## src/rtl/jk_excite_ctrl.sv

```systemverilog
// jk_excite_ctrl: derives one cycle of J/K excitation that moves an external
// bank of JK flops from its present state (q_fb) to a requested target, then
// watches the bank until it matches (done) or gives up after TIMEOUT cycles (err).
module jk_excite_ctrl #(
  parameter int WIDTH   = 8,
  parameter int TOGGLE  = 0,
  parameter int TIMEOUT = 4
) (
  input  logic             clk,
  input  logic             rst,
  input  logic             in_valid,
  output logic             in_ready,
  input  logic [WIDTH-1:0] in_tgt,
  input  logic [WIDTH-1:0] q_fb,
  output logic [WIDTH-1:0] j_o,
  output logic [WIDTH-1:0] k_o,
  output logic             jk_en,
  output logic             done,
  output logic             err,
  input  logic             clr_err
);

  localparam int CW = (TIMEOUT > 1) ? $clog2(TIMEOUT) : 1;
  localparam logic [CW-1:0] CNT_LAST = CW'(TIMEOUT - 1);

  typedef enum logic [1:0] {IDLE, DRIVE, CHECK, ERROR} state_t;

  state_t          state, state_n;
  logic [WIDTH-1:0] tgt_r, tgt_n;
  logic [WIDTH-1:0] j_n, k_n, diff;
  logic [CW-1:0]    cnt, cnt_n;
  logic             jk_en_n, done_n, err_n;

  // Only IDLE can take a new target; the done cycle is still IDLE so it accepts too.
  assign in_ready = (state == IDLE);

  // Next-state and next-output decode; every output is registered from these.
  always_comb begin
    state_n = state;
    tgt_n   = tgt_r;
    cnt_n   = cnt;
    j_n     = '0;
    k_n     = '0;
    jk_en_n = 1'b0;
    done_n  = 1'b0;
    err_n   = err;
    diff    = in_tgt ^ q_fb;
    case (state)
      IDLE: begin
        if (in_valid) begin
          tgt_n = in_tgt;
          if (diff == '0) begin
            done_n = 1'b1;
          end else begin
            state_n = DRIVE;
            jk_en_n = 1'b1;
            if (TOGGLE != 0) begin
              j_n = diff;
              k_n = diff;
            end else begin
              j_n = diff & in_tgt;
              k_n = diff & ~in_tgt;
            end
          end
        end
      end
      DRIVE: begin
        cnt_n   = '0;
        state_n = CHECK;
      end
      CHECK: begin
        if (q_fb == tgt_r) begin
          done_n  = 1'b1;
          state_n = IDLE;
        end else if (cnt == CNT_LAST) begin
          err_n   = 1'b1;
          state_n = ERROR;
        end else begin
          cnt_n = cnt + CW'(1);
        end
      end
      ERROR: begin
        if (clr_err) begin
          err_n   = 1'b0;
          state_n = IDLE;
        end
      end
      default: state_n = IDLE;
    endcase
  end

  // State and output registers; reset abandons any operation in flight.
  always_ff @(posedge clk or negedge rst) begin
    if (!rst) begin
      state <= IDLE;
      tgt_r <= '0;
      cnt   <= '0;
      j_o   <= '0;
      k_o   <= '0;
      jk_en <= 1'b0;
      done  <= 1'b0;
      err   <= 1'b0;
    end else begin
      state <= state_n;
      tgt_r <= tgt_n;
      cnt   <= cnt_n;
      j_o   <= j_n;
      k_o   <= k_n;
      jk_en <= jk_en_n;
      done  <= done_n;
      err   <= err_n;
    end
  end

endmodule

```

## config.mk

```make
export PLATFORM = asap7
export DESIGN_NAME = jk_excite_ctrl
export DESIGN_NICKNAME = d
export VERILOG_FILES = /design/src/rtl/jk_excite_ctrl.sv
export SDC_FILE = /design/constraint.sdc
export NUM_CORES = 1
export LEC_CHECK = 0
export CAP_MARGIN = 20
export CORE_ASPECT_RATIO = 0.6
export CORE_UTILIZATION = 45
export CORNER = TC
export DETAILED_ROUTE_END_ITERATION = 16
export DONT_BUFFER_PORTS = 1
export PLACE_DENSITY = 0.67
export SYNTH_ARGS = -nofsm -noshare
export SYNTH_HDL_FRONTEND = slang
export SYNTH_SLANG_ARGS = --single-unit
```

## constraint.sdc

```tcl
# times in ps, capacitances in fF
create_clock -name clk -period 340 [get_ports clk]
set_clock_uncertainty 10 [all_clocks]
set_input_delay 68 -clock clk [delete_from_list [all_inputs] [get_ports clk]]
set_output_delay 68 -clock clk [all_outputs]
set_load 0.5 [all_outputs]
```

==> summary.txt, run 1 <==
Place
  • Final RePlAce weighted congestion: 0.566
  • Port buffer count: 0
  • Hpwl dp: 293 um

Worst setup path
  • Startpoint class of the critical path: flip-flop
  • RR Endpoint: cnt[0]
  • Worst r2r path cells: 5
  • WP buf/inv: 0
  • CP delay by family, top: simple AND/OR/NAND/NOR gates
  • CP Data Required Time: 366 ps
  • Critical path, cell by cell: XOR2x2 > AND4x1 > AND5x2 > OR3x1 > OA211x2
  • Crit path DAT: around 290 ps
  • Worst setup path class: reg -> reg
  • Slowest-stage cell, CP: DFFASRHQNx1
  • Worst-path fanout max: 6
  • R2R Path Start: tgt_r[6]
  • CP endpoint kind: flip-flop
  • Crit. Startpoint: tgt_r[6]
  • Flop-to-flop setup slack: between 70 and 80 ps
  • Crit path largest cell delay: 72 ps

Drt
  • Vias per cell: a little under 6
  • Iter 0 DRT Violations: 34
  • First drt pass iteration count: 2
  • Drt total wl: just over 400 um
  • Final ANT Viol Nets: 0
  • M4 WL: about 50 um
  • M3 wire length: between 150 and 200 um
  • Via Count: between 1,000 and 1,500
  • DR DRC count: 0
  • Per-cell routed wire length: about 1.6 um
  • Wire length on M2: ~160 um

Synthesis
  • Synth Area per Inst: 0.149 um2
  • Area leader, netlist: DFFASRHQNx1
  • Area fraction of the dominant cell type after synthesis: 0.515
  • Synth Flop Type: DFFASRHQNx1
  • Synth cell types: 23
  • Synthesized area: 22.8 um2
  • Yosys reg bits: 31
  • Asr flop ratio synth: 1.00
  • Synth top area cells: DFFASRHQNx1 52%, INVx1 7.7%, XNOR2x2 5.6%
  • Seq/Total Area, Yosys: 0.515
  • Yosys warnings: 1
  • Syn Inst Count: 153

Pwr
  • Flop pwr share: 0.415
  • Clock share of power: 0.208
  • Peak supply drop: roughly 3.5 mV
  • Pwr/cell area: roughly 13,000 mW/mm2
  • Cell-internal power: between 0.0002 and 0.00025 W
  • Logic pwr share: 0.377
  • Leakage power: roughly 16 nW
  • Sw Ratio: 0.351
  • Switching Power: roughly 0.00013 W

Timing
  • Unrepaired setup endpoints after global routing: false
  • Least-Margin Pin Slew: ~140 ps
  • Max Slew Vio Count: 0
  • Final min period: 266 ps
  • Final Hold Viols: 0
  • Hold_ws: ~4.4 ps
  • Peak Freq: roughly 3.8 GHz
  • Max-slew headroom: 0.558
  • Fin crit share: 0.782
  • Setup TNS: 0 ps
  • Setup-failing EPs final: 0

Clocking
  • CTS clk-pin slew, worst paths: around 31 ps
  • Number of clock sinks: 31
  • Total setup buffers inserted after CTS: 0
  • Num CTS Buffers: 5
  • Clk Latency, worst-skew pair: 52 ps
  • Root Buffer: BUFx2
  • H-tree depth: 2
  • Clock Path Buffers: 2
  • CTS tree: built

Global routing
  • All-Layer GR Usage: 0.0591
  • Vias in the first global route: 1,351
  • First-pass GRT wire length: 623 um
  • Pin count of the biggest net entering global routing: 32
  • Global route overflow: 0

Worst hold path
  • Hold Path Class: in -> reg
  • Hold wc startpoint: q_fb[5]
  • Worst hold path cell count: 2
  • Hold EP: j_o[5]

Final layout
  • Share of cells above drive strength 1: 0.311
  • Final net count: 225
  • Fill count: between 200 and 300
  • Layout area overhead: 18.4%
  • Ant. Diodes: 0

Job
  • Max-cap violations: 0

Floorplanning
  • Die span in y: approximately 7.5 um
  • Initial core utilization: 0.463
  • Core Footprint: between 40 and 50 um2
  • Die footprint: about 84 um2
  • Row Count: 20
  • Die W: about 11 um
  • Top-Level Pins: 40

Status
  • Status: completed
-- sequential cells by signal (all words and copies together), names as in the netlist --
| register | flops |
|---|---|
| jk_en | 1 |
| done | 1 |
| j_o | 8 |
| state | 2 |
| k_o | 8 |
| cnt | 2 |
| tgt_r | 8 |
| err | 1 |
-- synth_stat cells, drive strengths merged, types with 2 or more instances --
library cell and count:
INV 40, DFFASRHQN 31, AND3 18, AO21 11
NOR2 9, XNOR2 8, XOR2 8, BUF 5
OA21 5, NAND2 3, OR3 3, AND2 2
AND4 2, AND5 2, AOI21 2
-- metrics by stage --
step / cell area, um2 / instances / utilization / worst slack, ps / power, W
after global placement: 24.8 / 219 / 0.503 / 80.8 / 0.000280
after CTS: 26.3 / 237 / 0.535 / 74.3 / 0.000361
after detailed placement: 24.8 / 219 / 0.503 / 80.8 / 0.000283
after floorplan: 24.1 / 183 / - / 87.2 / 0.000278
after global routing: 27.0 / 246 / 0.548 / 69.0 / 0.000375
final: 27.0 / 246 / 0.548 / 74.2 / 0.000363
-- power by group through the flow --
stage	Clock (W)	Sequential [W]	Combinational [W]
global route	0.0000795	0.000152	0.000143
floorplan	0	0.000143	0.000135
finish	0.0000757	0.000151	0.000137
detailed placement	0	0.000153	0.000130
global placement	0	0.000152	0.000127
CTS	0.0000762	0.000150	0.000134
-- cell usage in the layout, fill, tap and decap left out --
cell and n:
NOR2x2 1, XNOR2x2 8, AND5x2 2, INVx3 1, OAI22x1 1, AND4x1 2
BUFx3 1, OR3x1 3, XOR2x2 8, BUFx8 1, OA211x2 1, AOI21x1 2
TIEHIx1 31, OAI21x1 1, AND3x1 9, AND2x2 2, INVx1 40, OA21x2 5
NAND2x1 3, BUFx10 1, NOR2x1 8, AND3x2 9, BUFx2 24, AO21x1 11
DFFASRHQNx1 31
-- logic make-up (layout without fill, tap and decap cells) --
group	count (synthesis)	after routing	synth area share
AOI/OAI and AO/OA	21	21	0.0914
and+or+nand+nor	39	39	0.177
xor gates and xnor gates	16	16	0.113
buffers and inverters	45	68	0.102
DFF	31	31	0.515
other	1	31	0.00192
-- metal layers --
metal,vias up,part of all wire,global-route usage
M3,118,0.43,0.105
M7,-,0,0
M4,31,0.12,0.0342
M1,539,-,-
M5,0,0.057,0.0302
M2,752,0.39,0.125
M6,0,0,0
-- repair_timing --
action                    4_1_cts  5_1_grt
hold endpoints to repair       40       10
hold buffers                   10        9
resized for setup               0        0
-- cell type report --
cell class | instances | area [um2] | area share
tie cells | 31 | 1.36 | 0.0502
clock buffers | 7 | 0.744 | 0.0275
inverters | 40 | 1.75 | 0.0648
multi-input cells | 76 | 8.69 | 0.322
well taps | 40 | 1.17 | 0.0432
repair buffers | 20 | 1.47 | 0.0545
flip-flops and latches | 31 | 11.8 | 0.435
clock inverters | 1 | 0.0729 | 0.00270
-- worst max path at each step --
stage / end / slack, ps / depth (start not counted)
3_3_place_gp: j_o[0] / 81 / 5
4_1_cts: cnt[0] / 74 / 5
6_report: cnt[0] / 74 / 5
5_1_grt: cnt[0] / 69 / 5
3_5_place_dp: j_o[0] / 81 / 5
2_1_floorplan: j_o[0] / 87 / 6
Note: power is estimated with default switching activity, not from simulation.
==> inputs of run 2 (changes only) <==
Settings changed: PLACE_DENSITY 0.67 to 0.69.
Clock period 340 ps to 230 ps, I/O delays scaled along.
==> summary.txt, run 2 (synthesis gave the netlist of run 1 again) <==
Drt
  • DR DRC count: 0
  • Final ANT Viol Nets: 0
  • Per-cell routed wire length: 1.68 um
  • Via Count: around 1,600
  • Drt total wl: about 470 um
  • First drt pass iteration count: 4
  • Iter 0 DRT Violations: 59
  • Vias per cell: between 5 and 6

Timing
  • Final Hold Viols: 0
  • Peak Freq: 3.97 GHz
  • Max-slew headroom: 0.585
  • Final WS setup: -22.0 ps
  • Least-Margin Pin Slew: 133 ps
  • Setup-failing EPs final: 6
  • Final min period: about 250 ps
  • Max Slew Vio Count: 0
  • Setup TNS: -95.0 ps
  • Unrepaired setup endpoints after global routing: true
  • Fin crit share: 1.10

Floorplanning
  • Initial core utilization: 0.463
  • Die W: roughly 11 um
  • Row Count: 20
  • Die span in y: ~7.5 um
  • Core Footprint: around 50 um2
  • Die footprint: roughly 84 um2
  • Top-Level Pins: 40

Final layout
  • Share of cells above drive strength 1: 0.408
  • Cell Count, Final, Fillers Out: 278
  • Layout area overhead: 29.9%
  • Final net count: 257
  • Most common cell after layout, fill and taps aside: BUFx2
  • Most frequent cells in the layout: 43 x BUFx2, 39 x INVx1, 31 x DFFASRHQNx1, 31 x TIEHIx1, 13 x BUFx3
  • Ant. Diodes: 0
  • Final core occ: 0.601
  • Biggest registers after layout: j_o x8, k_o x8, tgt_r x8

Place
  • Port buffer count: 0
  • Dpl cells: ~230
  • Place WS: -16.3 ps
  • Final RePlAce weighted congestion: approximately 0.56
  • Hpwl dp: just over 300 um

Worst hold path
  • Hold Path Class: in -> async

Worst setup path
  • CP Data Required Time: ~260 ps
  • Slowest-stage cell, CP: DFFASRHQNx1
  • Crit path largest cell delay: between 60 and 70 ps
  • CP endpoint kind: flip-flop
  • Worst r2r path cells: 5
  • Critical path, cell by cell: XOR2x2 > AND4x1 > AND5x2 > OR3x1 > OA211x2
  • Startpoint class of the critical path: flip-flop
  • Worst setup path class: reg -> reg
  • Crit path DAT: 278 ps
  • Worst-path fanout max: 4

Clocking
  • Number of clock sinks: 31
  • CTS clk-pin slew, worst paths: approximately 32 ps
  • Clk Latency, worst-skew pair: 52 ps
  • Num CTS Buffers: 5
  • Root Buffer: BUFx2
  • CTS tree: built
  • Clock Path Buffers: 2
  • H-tree depth: 2

Status
  • Failing checks: setup timing
  • Status: finished, violations left

Pwr
  • Total power: between 0.0005 and 0.0006 W
  • Pwr/cell area: approximately 20,000 mW/mm2
  • Leakage power: about 19 nW
  • Peak supply drop: 5.98 mV

Global routing
  • First-pass GRT wire length: 697 um
  • Pin count of the biggest net entering global routing: 32
  • Global route overflow: 0
  • All-Layer GR Usage: 0.0674
  • Vias in the first global route: roughly 1,500

Job
  • Max-cap violations: 0
[run 2: cell types whose count changed in the layout (fill, tap and decap cells not counted)]
cell / before / now
NOR2x2: 1 / 2
BUFx3: 1 / 13
INVx4: 0 / 1
INVx1: 40 / 39
BUFx2: 24 / 43
[run 2: per-layer routing]
layer | track usage | up-vias | wire, um
M7 | 0 | - | 0
M6 | 0 | 0 | 0
M5 | 0.0312 | 0 | 22
M4 | 0.0318 | 26 | 60
M3 | 0.119 | 107 | 216
M2 | 0.153 | 850 | 167
M1 | - | 604 | -
[run 2: report_power, final]
| part | internal (W) | leakage (nW) | switching [W] |
|---|---|---|---|
| Sequential | 0.000181 | 4.83 | 0.0000300 |
| Combinational | 0.000152 | 13.7 | 0.000119 |
| Clock | 0.0000564 | 0.964 | 0.0000571 |
| Total | 0.000390 | 19.5 | 0.000206 |
[run 2: worst paths after layout]
kind / end / start / slack (ps)
max: cnt[0] / tgt_r[4] / -22
min: k_o[4] / rst / 1
max reg2reg: cnt[0] / tgt_r[4] / -22
min reg2reg: cnt[1] / cnt[1] / 57
max in group asynchronous: j_o[7] / rst / 177
min in group clk: k_o[4] / in_tgt[4] / 4
[run 2: stage by stage]
stage / hold slack, ps / area, um2
3_5_place_dp: 15.3 / 25.5
2_1_floorplan: 14.8 / 24.2
6_report: 1.38 / 29.6
4_1_cts: 0.0392 / 28.8
5_1_grt: 0.209 / 29.6
3_3_place_gp: 15.5 / 25.5
[run 2: what timing repair did]
item | 4_1_cts | 5_1_grt
setup endpoints to repair | 6 | 15
gates cloned | 0 | 1
hold buffers | 32 | 6
setup buffers | 1 | 3
hold endpoints to repair | 59 | 3
pin swaps | 5 | 2
resized for setup | 0 | 1
[run 2: cell type report]
class / instances / area (um2)
Clock inverter: 1 / 0.0729
Multi-Input combinational cell: 77 / 8.84
Tie cell: 31 / 1.36
Clock buffer: 7 / 0.744
Fill cell: 259 / 19.7
Tap cell: 40 / 1.17
Timing Repair Buffer: 51 / 3.91
Sequential cell: 31 / 11.8
Inverter: 40 / 1.79
[run 2: critical path, delay by kind of cell, from the launching register on]
kind	cells	cell delay [ps]
xor gates and xnor gates	1	39
and+or+nand+nor	3	89
DFF	1	70
AOI/OAI and AO/OA	1	27
==> inputs of run 3 (changes only) <==
Settings changed: MAX_ROUTING_LAYER set to M5.
==> summary.txt, run 3 (synthesis gave the netlist of run 1 again) <==
Global routing
  • Pin count of the biggest net entering global routing: 32
  • Vias in the first global route: about 1,500
  • All-Layer GR Usage: 0.0892
  • First-pass GRT wire length: between 700 and 800 um
  • Global route overflow: 0

Floorplanning
  • Die W: around 11 um
  • Top-Level Pins: 40
  • Die span in y: about 7.5 um
  • Initial core utilization: 0.463
  • Row Count: 20
  • Core Footprint: ~49 um2
  • Die footprint: roughly 84 um2

Clocking
  • CTS tree: built
  • Clock Path Buffers: 2
  • H-tree depth: 2
  • Root Buffer: BUFx2
  • Number of clock sinks: 31
  • Clk Latency, worst-skew pair: 52 ps
  • Num CTS Buffers: 5
  • CTS clk-pin slew, worst paths: 31 ps

Pwr
  • Leakage power: about 19 nW
  • Peak supply drop: just over 6 mV
  • Pwr/cell area: 19,900 mW/mm2

Timing
  • Max-slew headroom: 0.586
  • Max Slew Vio Count: 0
  • Final Hold Viols: 0
  • Setup-failing EPs final: 6
  • Unrepaired setup endpoints after global routing: true
  • Final min period: between 200 and 250 ps
  • Setup TNS: -84.5 ps
  • Hold_ws: 1.82 ps
  • Fin crit share: 1.09
  • Least-Margin Pin Slew: approximately 130 ps
  • Final WS setup: -19.9 ps
  • Peak Freq: 4.00 GHz

Drt
  • Drt total wl: 472 um
  • Vias per cell: roughly 5.7
  • Via Count: about 1,600
  • First drt pass iteration count: 2
  • DR DRC count: 0
  • Per-cell routed wire length: 1.69 um
  • Final ANT Viol Nets: 0
  • Iter 0 DRT Violations: approximately 60

Status
  • Failing checks: setup timing
  • Status: finished, violations left

Job
  • Max-cap violations: 0

Final layout
  • Final core occ: 0.603
  • Ant. Diodes: 0
  • Final Cell Area: between 20 and 30 um2
  • Biggest registers after layout: j_o x8, k_o x8, tgt_r x8
  • Most common cell after layout, fill and taps aside: BUFx2
  • Cell Count, Final, Fillers Out: 280
  • Share of cells above drive strength 1: 0.408
  • Layout area overhead: 30.2%
  • Final net count: roughly 260
  • Most frequent cells in the layout: 46 x BUFx2, 39 x INVx1, 31 x DFFASRHQNx1, 31 x TIEHIx1, 12 x BUFx3

Worst setup path
  • R2R Path Start: tgt_r[4]
  • CP Data Required Time: around 260 ps
  • Startpoint class of the critical path: flip-flop
  • Flop-to-flop setup slack: -20 ps
  • Worst r2r path cells: 5
  • RR Endpoint: cnt[0]
  • CP endpoint kind: flip-flop
  • Worst setup path class: reg -> reg
  • Crit path DAT: ~280 ps
  • Worst-path fanout max: 4

Place
  • Dpl cells: between 200 and 250
  • Placed inst area: 25.5 um2
  • Port buffer count: 0
  • Final RePlAce weighted congestion: roughly 0.63
  • Hpwl dp: slightly above 300 um

Worst hold path
  • Hold Path Class: in -> async
[run 3: cell count changes in the layout (fill, tap and decap cells not counted), sizes merged]
cell and change:
BUF +2
[run 3: worst max-delay path, stage by stage (launching register included)]
cell         delay, ps
DFFASRHQNx1         68
XOR2x2              38
AND4x1              32
AND5x2              38
OR3x1               22
OA211x2             27
[run 3: metrics by stage]
step                      setup WS (ps)  total power, W
after floorplan                   -16.7        0.000417
after global placement            -11.5        0.000441
after detailed placement          -13.7        0.000445
after CTS                         -18.0        0.000572
after global routing              -23.7        0.000608
final                             -19.9        0.000590
[run 3: power breakdown]
part           internal (W)  total, W  switching, W
clock network     0.0000564  0.000114     0.0000572
registers          0.000181  0.000212     0.0000309
logic              0.000148  0.000264      0.000115
[run 3: final cells by class]
cell class	instances	area [um2]
Fill cell	252	19.6
Timing Repair Buffer	53	4.04
Inverter	40	1.79
Tie cell	31	1.36
Sequential cell	31	11.8
Clock buffer	7	0.744
Tap cell	40	1.17
Clock inverter	1	0.0729
Multi-Input combinational cell	77	8.78
[run 3: how the worst max path moves through the flow]
stage | start | slack (ps) | to | depth (start not counted)
finish | tgt_r[4] | -20 | cnt[0] | 5
global route | tgt_r[4] | -24 | cnt[0] | 5
CTS | tgt_r[6] | -18 | cnt[0] | 5
detailed placement | tgt_r[6] | -14 | cnt[0] | 5
global placement | tgt_r[4] | -12 | cnt[0] | 5
floorplan | tgt_r[0] | -17 | cnt[0] | 5
[run 3: repair_timing]
action	4_1_cts	5_1_grt
setup buffers	0	3
gates resized for setup	0	0
gates cloned	0	1
hold endpoints to repair	59	4
hold buffers	37	4
pin swaps	5	4
endpoints found under the setup margin	6	12
[run 3: metal layers]
layer  vias to the layer above  GRT usage  wire length (um)
M7                           -          -                 0
M2                         854      0.158               178
M5                           0     0.0317                22
M3                         124      0.122               212
M1                         608          -                 -
M6                           0          -                 0
M4                          23     0.0275                59
